[src/rtl/vertex_xform_seq.sv]
// ---------------------------------------------------------------------------
// vertex_xform_seq
//   Fixed-point vertex transform: newv = M * v + T. M is a programmable 3x3
//   matrix and T a translation vector, both in Q(WIDTH-FRAC).FRAC. One
//   shared multiplier walks the matrix one coefficient per cycle, so a
//   vertex takes 13 cycles from the accepting edge to DONE.
//
//   State table:
//     state   | meaning
//     IDLE    | waiting for STARTER; coefficient writes accepted
//     ROW     | row r, cycle c: c=0..2 multiply-accumulate, c=3 finish row
//     FIN     | publish row registers to newx/newy/newz, pulse DONE
//
// Ports:
//   CLK, RESET        clock, synchronous active-high reset
//   STARTER           request, sampled only while BUSY=0
//   x, y, z           input vertex, captured on the accepting edge
//   M_WE/ADDR/DATA    coefficient write: 0-8 m00..m22, 9-11 tx..tz
//   BUSY, DONE        computation in progress, one-cycle result strobe
//   newx/newy/newz    transformed vertex, held until the next DONE
// ---------------------------------------------------------------------------
module vertex_xform_seq #(
    parameter int WIDTH    = 32,
    parameter int FRAC     = 16,
    parameter bit SATURATE = 1'b1
) (
    input  logic             CLK,
    input  logic             RESET,
    input  logic             STARTER,
    input  logic [WIDTH-1:0] x,
    input  logic [WIDTH-1:0] y,
    input  logic [WIDTH-1:0] z,
    input  logic             M_WE,
    input  logic [3:0]       M_ADDR,
    input  logic [WIDTH-1:0] M_DATA,
    output logic             BUSY,
    output logic             DONE,
    output logic [WIDTH-1:0] newx,
    output logic [WIDTH-1:0] newy,
    output logic [WIDTH-1:0] newz
);

    localparam int ACCW = 2 * WIDTH + 2;
    localparam logic [WIDTH-1:0] ONE     = WIDTH'(1) << FRAC;
    localparam logic [WIDTH-1:0] SAT_MAX = {1'b0, {(WIDTH-1){1'b1}}};
    localparam logic [WIDTH-1:0] SAT_MIN = {1'b1, {(WIDTH-1){1'b0}}};

    localparam logic [1:0] ST_IDLE = 2'd0;
    localparam logic [1:0] ST_ROW  = 2'd1;
    localparam logic [1:0] ST_FIN  = 2'd2;

    logic [1:0]             state;
    logic [1:0]             r;
    logic [1:0]             c;
    logic [WIDTH-1:0]       m [9];
    logic [WIDTH-1:0]       t [3];
    logic [WIDTH-1:0]       v [3];
    logic [WIDTH-1:0]       rowreg [3];
    logic signed [ACCW-1:0] acc;

    // A write landing on the accepting edge is parked here and applied in
    // FIN, so the vertex just accepted still sees the old coefficient.
    logic                   pend_we;
    logic [3:0]             pend_addr;
    logic [WIDTH-1:0]       pend_data;

    logic                   accept;
    logic                   wr_ok;
    logic                   wr_en;
    logic [3:0]             wr_addr;
    logic [WIDTH-1:0]       wr_data;

    logic signed [WIDTH-1:0]   coef;
    logic signed [WIDTH-1:0]   vsel;
    logic signed [WIDTH-1:0]   tsel;
    logic signed [2*WIDTH-1:0] prod;
    logic signed [ACCW-1:0]    prod_ext;
    logic signed [ACCW-1:0]    t_ext;
    logic signed [ACCW-1:0]    sum;
    logic signed [ACCW-1:0]    shifted;
    logic                      ovf;
    logic [WIDTH-1:0]          row_val;

    assign accept = (state == ST_IDLE) && STARTER;
    assign wr_ok  = M_WE && !BUSY && (M_ADDR <= 4'd11);

    always_comb begin
        coef = '0;
        vsel = '0;
        tsel = '0;
        case ({r, c})
            4'b0000: coef = m[0];
            4'b0001: coef = m[1];
            4'b0010: coef = m[2];
            4'b0100: coef = m[3];
            4'b0101: coef = m[4];
            4'b0110: coef = m[5];
            4'b1000: coef = m[6];
            4'b1001: coef = m[7];
            4'b1010: coef = m[8];
            default: coef = '0;
        endcase
        case (c)
            2'd0:    vsel = v[0];
            2'd1:    vsel = v[1];
            2'd2:    vsel = v[2];
            default: vsel = '0;
        endcase
        case (r)
            2'd0:    tsel = t[0];
            2'd1:    tsel = t[1];
            2'd2:    tsel = t[2];
            default: tsel = '0;
        endcase
    end

    assign prod     = coef * vsel;
    assign prod_ext = {{2{prod[2*WIDTH-1]}}, prod};
    assign t_ext    = {{(ACCW-WIDTH){tsel[WIDTH-1]}}, tsel};
    assign sum      = acc + (t_ext <<< FRAC);
    assign shifted  = sum >>> FRAC;

    // Result fits only if every bit above the WIDTH sign bit matches it.
    assign ovf = !((&shifted[ACCW-1:WIDTH-1]) || !(|shifted[ACCW-1:WIDTH-1]));

    always_comb begin
        row_val = shifted[WIDTH-1:0];
        if (SATURATE && ovf) begin
            row_val = shifted[ACCW-1] ? SAT_MIN : SAT_MAX;
        end
    end

    always_comb begin
        wr_en   = 1'b0;
        wr_addr = M_ADDR;
        wr_data = M_DATA;
        if (state == ST_FIN && pend_we) begin
            wr_en   = 1'b1;
            wr_addr = pend_addr;
            wr_data = pend_data;
        end else if (wr_ok && !accept) begin
            wr_en = 1'b1;
        end
    end

    always_ff @(posedge CLK) begin
        if (RESET) begin
            for (int i = 0; i < 9; i++) begin
                m[i] <= (i == 0 || i == 4 || i == 8) ? ONE : '0;
            end
            for (int i = 0; i < 3; i++) begin
                t[i] <= '0;
            end
            pend_we   <= 1'b0;
            pend_addr <= '0;
            pend_data <= '0;
        end else begin
            for (int i = 0; i < 9; i++) begin
                if (wr_en && wr_addr == 4'(i)) m[i] <= wr_data;
            end
            for (int i = 0; i < 3; i++) begin
                if (wr_en && wr_addr == 4'(i + 9)) t[i] <= wr_data;
            end
            if (wr_ok && accept) begin
                pend_we   <= 1'b1;
                pend_addr <= M_ADDR;
                pend_data <= M_DATA;
            end else if (state == ST_FIN) begin
                pend_we <= 1'b0;
            end
        end
    end

    always_ff @(posedge CLK) begin
        if (RESET) begin
            state <= ST_IDLE;
            r     <= '0;
            c     <= '0;
            acc   <= '0;
            BUSY  <= 1'b0;
            DONE  <= 1'b0;
            newx  <= '0;
            newy  <= '0;
            newz  <= '0;
            for (int i = 0; i < 3; i++) begin
                v[i]      <= '0;
                rowreg[i] <= '0;
            end
        end else begin
            DONE <= 1'b0;
            case (state)
                ST_IDLE: begin
                    if (STARTER) begin
                        v[0]  <= x;
                        v[1]  <= y;
                        v[2]  <= z;
                        acc   <= '0;
                        r     <= '0;
                        c     <= '0;
                        BUSY  <= 1'b1;
                        state <= ST_ROW;
                    end
                end
                ST_ROW: begin
                    if (c != 2'd3) begin
                        acc <= acc + prod_ext;
                        c   <= c + 2'd1;
                    end else begin
                        rowreg[r] <= row_val;
                        acc       <= '0;
                        c         <= '0;
                        if (r == 2'd2) begin
                            state <= ST_FIN;
                        end else begin
                            r <= r + 2'd1;
                        end
                    end
                end
                ST_FIN: begin
                    newx  <= rowreg[0];
                    newy  <= rowreg[1];
                    newz  <= rowreg[2];
                    DONE  <= 1'b1;
                    BUSY  <= 1'b0;
                    state <= ST_IDLE;
                end
                default: state <= ST_IDLE;
            endcase
        end
    end

endmodule

[config.mk]
export PLATFORM = ihp-sg13g2
export DESIGN_NAME = vertex_xform_seq
export DESIGN_NICKNAME = d
export VERILOG_FILES = /design/src/rtl/vertex_xform_seq.sv
export SDC_FILE = /design/constraint.sdc
export NUM_CORES = 2
export LEC_CHECK = 0
export BUFFER_PORTS_ARGS = -buffer_cell sg13g2_buf_1
export CAP_MARGIN = 20
export CORE_ASPECT_RATIO = 0.6
export CORE_MARGIN = 20
export CORE_UTILIZATION = 60
export DETAILED_ROUTE_END_ITERATION = 8
export PLACE_DENSITY = 0.87
export SETUP_SLACK_MARGIN = 0.2
export SKIP_CTS_REPAIR_TIMING = 1
export SLEW_MARGIN = 15
export SYNTH_ARGS = -nofsm -noshare
export SYNTH_HDL_FRONTEND = slang
export SYNTH_SLANG_ARGS = --single-unit
[constraint.sdc]
create_clock -name CLK -period 5.2 [get_ports CLK]
set_input_delay 1.56 -clock CLK [delete_from_list [all_inputs] [get_ports CLK]]
set_output_delay 1.56 -clock CLK [all_outputs]
set_load 0.05 [all_outputs]
==> impl_results.rst <==
.. list-table::
   :header-rows: 1

   * - Metric
     - Value
   * - Vias in the first global route
     - approximately 130k
   * - Total count of max-transition violations in the final report
     - 0
   * - Element type at the critical path end
     - flip-flop
   * - Pwr dens
     - 90.6 mW/mm²
   * - Hold path startpoint
     - rowreg[0][31]
   * - Post-synth cell types
     - 45
   * - Routed wire length per instance
     - 44.3 µm
   * - Total via count after detailed routing
     - 166000
   * - Worst Reg2Reg Path Length in Cells
     - 50
   * - Number of I/O pins
     - 234
   * - Share of layout cells above drive strength 1
     - under 10%
   * - Post-layout minimum cycle time
     - 8.94 ns
   * - Hold crit path type
     - reg -> reg
   * - Utilization after layout
     - roughly 77%
   * - Critical path origin
     - c[0]
   * - Most frequent standard cell in the layout excluding fill and tap cells
     - buf_1
   * - Cell mode on critical path
     - xnor2_1
   * - Die Footprint
     - 0.356 mm²
   * - Type of element launching the critical path
     - flip-flop
   * - Data arrival, critical path
     - 9.24 ns
   * - Area taken by multi-input logic gates
     - between 0.1 and 0.15 mm²
   * - Final Hold Violating Endpoints
     - 0
   * - Tapcells
     - 0
   * - Headroom to the max-slew limit
     - 58.3%
   * - Wire length of the first global-routing pass
     - 1110 mm
   * - Warnings, synthesis
     - 1
   * - Largest net degree at the start of global routing
     - 17
   * - Post-detailed-route count of antenna-violating nets
     - 0
   * - Source-to-sink clock delay at the later pin of the worst-skew pair
     - 0.50 ns
   * - CTS H-Tree Depth
     - 4
   * - Root buffer cell
     - buf_16
   * - CP peak stage delay
     - 0.41 ns
   * - Clock Path Buffers
     - 3
   * - Violated checks
     - DRC, fanout limit, setup timing
   * - Number of nets in the layout
     - just over 20000
   * - Total CTS buffers
     - 116
   * - Mapped Cells
     - 14700
   * - Setup repair after global routing missed its margin
     - true
   * - Overall die height
     - 470 µm
   * - Worst reg2reg startpoint
     - c[0]
   * - Post-route fraction of the period consumed by the critical path
     - 172%
   * - Fillcell total
     - 9982
   * - Result of the run
     - finished with violations
   * - Vias per cell
     - 8.16
   * - Number of remaining DRC errors
     - 275
   * - Initial core utilization
     - around 60%
   * - LEAKAGE
     - roughly 7000 nW
   * - Crit path setup slack, layout
     - -3.74 ns
   * - CP Capture Point
     - acc[64]
   * - Routability congestion estimate from global placement
     - 0.734
   * - Max-capacitance violation count
     - 0
   * - Overall track demand over capacity in global routing
     - 27.3%
   * - Clock-pin slew reported for the worst setup and hold paths after clock tree synthesis
     - about 0.04 ns
   * - Capture point of the worst reg-to-reg path
     - acc[64]
   * - Number of cell rows
     - about 110
   * - Top-area cell type share of the netlist area
     - 20.7%
   * - Maximum fanout count along the critical path
     - 8
   * - Synth Area per Inst
     - 12.5 µm²
   * - Crit Path Class
     - reg -> reg
   * - Count of buffers inserted at the top-level ports
     - ~230
   * - Largest clock skew in the final design
     - 0.0784 ns
   * - Number of antenna violations at the first check in global routing
     - 0
   * - Most frequent cells in the layout
     - buf_1, xnor2_1, o21ai_1
   * - Detailed Route WL
     - 904 mm
   * - Area used by sequential logic in the layout
     - 0.0384 mm²
   * - Global route overflow
     - 0
   * - Pins over their fanout limit
     - 1
   * - Endpoints failing setup
     - about 150
   * - Core Footprint
     - roughly 0.3 mm²
   * - Setup slack of the most critical reg-to-reg path
     - -3.74 ns
   * - Part of the Yosys area used for sequential elements
     - 20.7%
   * - Number of clock sinks
     - 783
   * - Width of the chip
     - 757 µm
   * - Leading register cell type out of synthesis
     - dfrbpq_1
   * - Main area contributors after synthesis
     - dfrbpq_1, xnor2_1, o21ai_1, nand2_1, a21oi_1
   * - Detailed router's first-iteration violation count
     - 34200
   * - Total standard cell area after synthesis
     - 0.185 mm²
   * - Register bit count reported by yosys
     - 783
   * - Critical path required time
     - 5.50 ns
   * - Worst-margin pin slew
     - around 1.0 ns
   * - DP Wirelength
     - 599 mm
   * - Cell taking the most area after synthesis
     - dfrbpq_1
   * - Maximum resistive drop on vdd
     - 4.40 mV
   * - Layout overhead on the synthesized area
     - 27.2%
   * - Pre-antenna DRT Iters
     - 9
   * - Clock tree from TritonCTS
     - built
   * - Worst setup timing slack at the placement stage
     - -2.20 ns
   * - Max stage delay cell, worst path
     - xnor2_1
   * - Timing-limited maximum frequency
     - approximately 110 MHz
## cell type report
cell class | instances | share of cell area (%)
sequential | 783 | 16.3
multi-input combinational | 11500 | 52.7
clock buffer | 130 | 2.51
clock inverter | 2 | 0.00540
antenna | 1 | 0.00231
timing repair buffer | 6740 | 25.1
inverter | 413 | 0.963
tie | 783 | 2.41
## flip-flops by register name (all words and copies together), names as in the netlist
name       count
m            288
pend_addr      4
t             96
BUSY           1
acc           66
r              2
newz          32
newy          32
pend_we        1
c              2
DONE           1
v             96
state          2
newx          32
pend_data     32
rowreg        96
## cell usage after synthesis (2+ instances only)
cell type / count
nor3_1: 255
or4_1: 16
xnor2_1: 1747
dfrbpq_1: 783
and3_2: 11
nor2b_2: 6
inv_1: 408
nand2b_1: 223
nor4_1: 69
buf_2: 411
buf_1: 1150
and3_1: 67
buf_8: 172
inv_2: 4
a21o_1: 367
mux2_1: 574
nor3_2: 10
or2_1: 200
nand3b_1: 129
a22oi_1: 430
nand3_1: 344
nand2_2: 14
mux4_1: 2
a21oi_1: 1170
nor2b_1: 200
o21ai_1: 1645
nand2_1: 1513
nor4_2: 8
nor2_2: 18
nor2_1: 1160
or3_1: 82
a21o_2: 2
a221oi_1: 169
nand4_1: 137
and4_1: 60
a21oi_2: 53
and2_1: 230
buf_16: 26
buf_4: 259
xor2_1: 612
## routing by layer
metal / track usage [%] / part of all wire (%) / wire length, µm
Metal2: 54.3 / 30 / 269000
Metal3: 39.0 / 33 / 296000
Metal4: 12.0 / 27 / 242000
Metal5: 5.83 / 11 / 96400
## worst min path at each step
stage | end | cells after the start
floorplan | rowreg[0][12] | 2
global route | newz[13] | 2
finish | newx[31] | 2
global placement | rowreg[0][19] | 2
detailed placement | rowreg[0][19] | 2
CTS | newx[24] | 2
## power by group
| group | switching, mW | internal, mW | total, mW |
|---|---|---|---|
| Combinational | 4.34 | 2.51 | 6.86 |
| Clock | 2.35 | 3.63 | 5.98 |
| Sequential | 0.124 | 8.36 | 8.49 |
| Total | 6.82 | 14.5 | 21.3 |
## per-stage QoR
step | cells | instance area (µm²) | power (mW) | hold slack (ns) | TNS, ns
after global routing | 20400 | 235000 | 21.4 | 0.302 | -314.13
after detailed placement | 19900 | 226000 | 14.3 | 0.280 | -184.72
final | 20400 | 235000 | 21.3 | 0.293 | -330.91
after CTS | 20100 | 232000 | 20.2 | 0.297 | -257.94
after floorplan | 15500 | 191000 | 11.9 | 0.263 | -0.753
after global placement | 19900 | 226000 | 13.9 | 0.284 | -123.40
## logic make-up after synthesis
| kind of cell | count (synthesis) | share of synthesized area (%) |
|---|---|---|
| AO/OA/AOI/OAI | 3836 | 20.6 |
| flip-flops | 783 | 20.7 |
| AND/OR/NAND/NOR | 4754 | 21.8 |
| multiplexers | 577 | 5.68 |
| XOR/XNOR | 2359 | 18.5 |
| buffers and inverters | 2431 | 12.6 |
| other | 1 | 0.00392 |
## critical path, delay by kind of cell (launching register included)
family,cells,cell delay [ns]
xor+xnor,12,3.15
compound gates,17,2.56
buf+inv,13,1.49
simple gates,8,1.17
flops,1,0.24
Note: power is estimated with default switching activity, not from simulation.
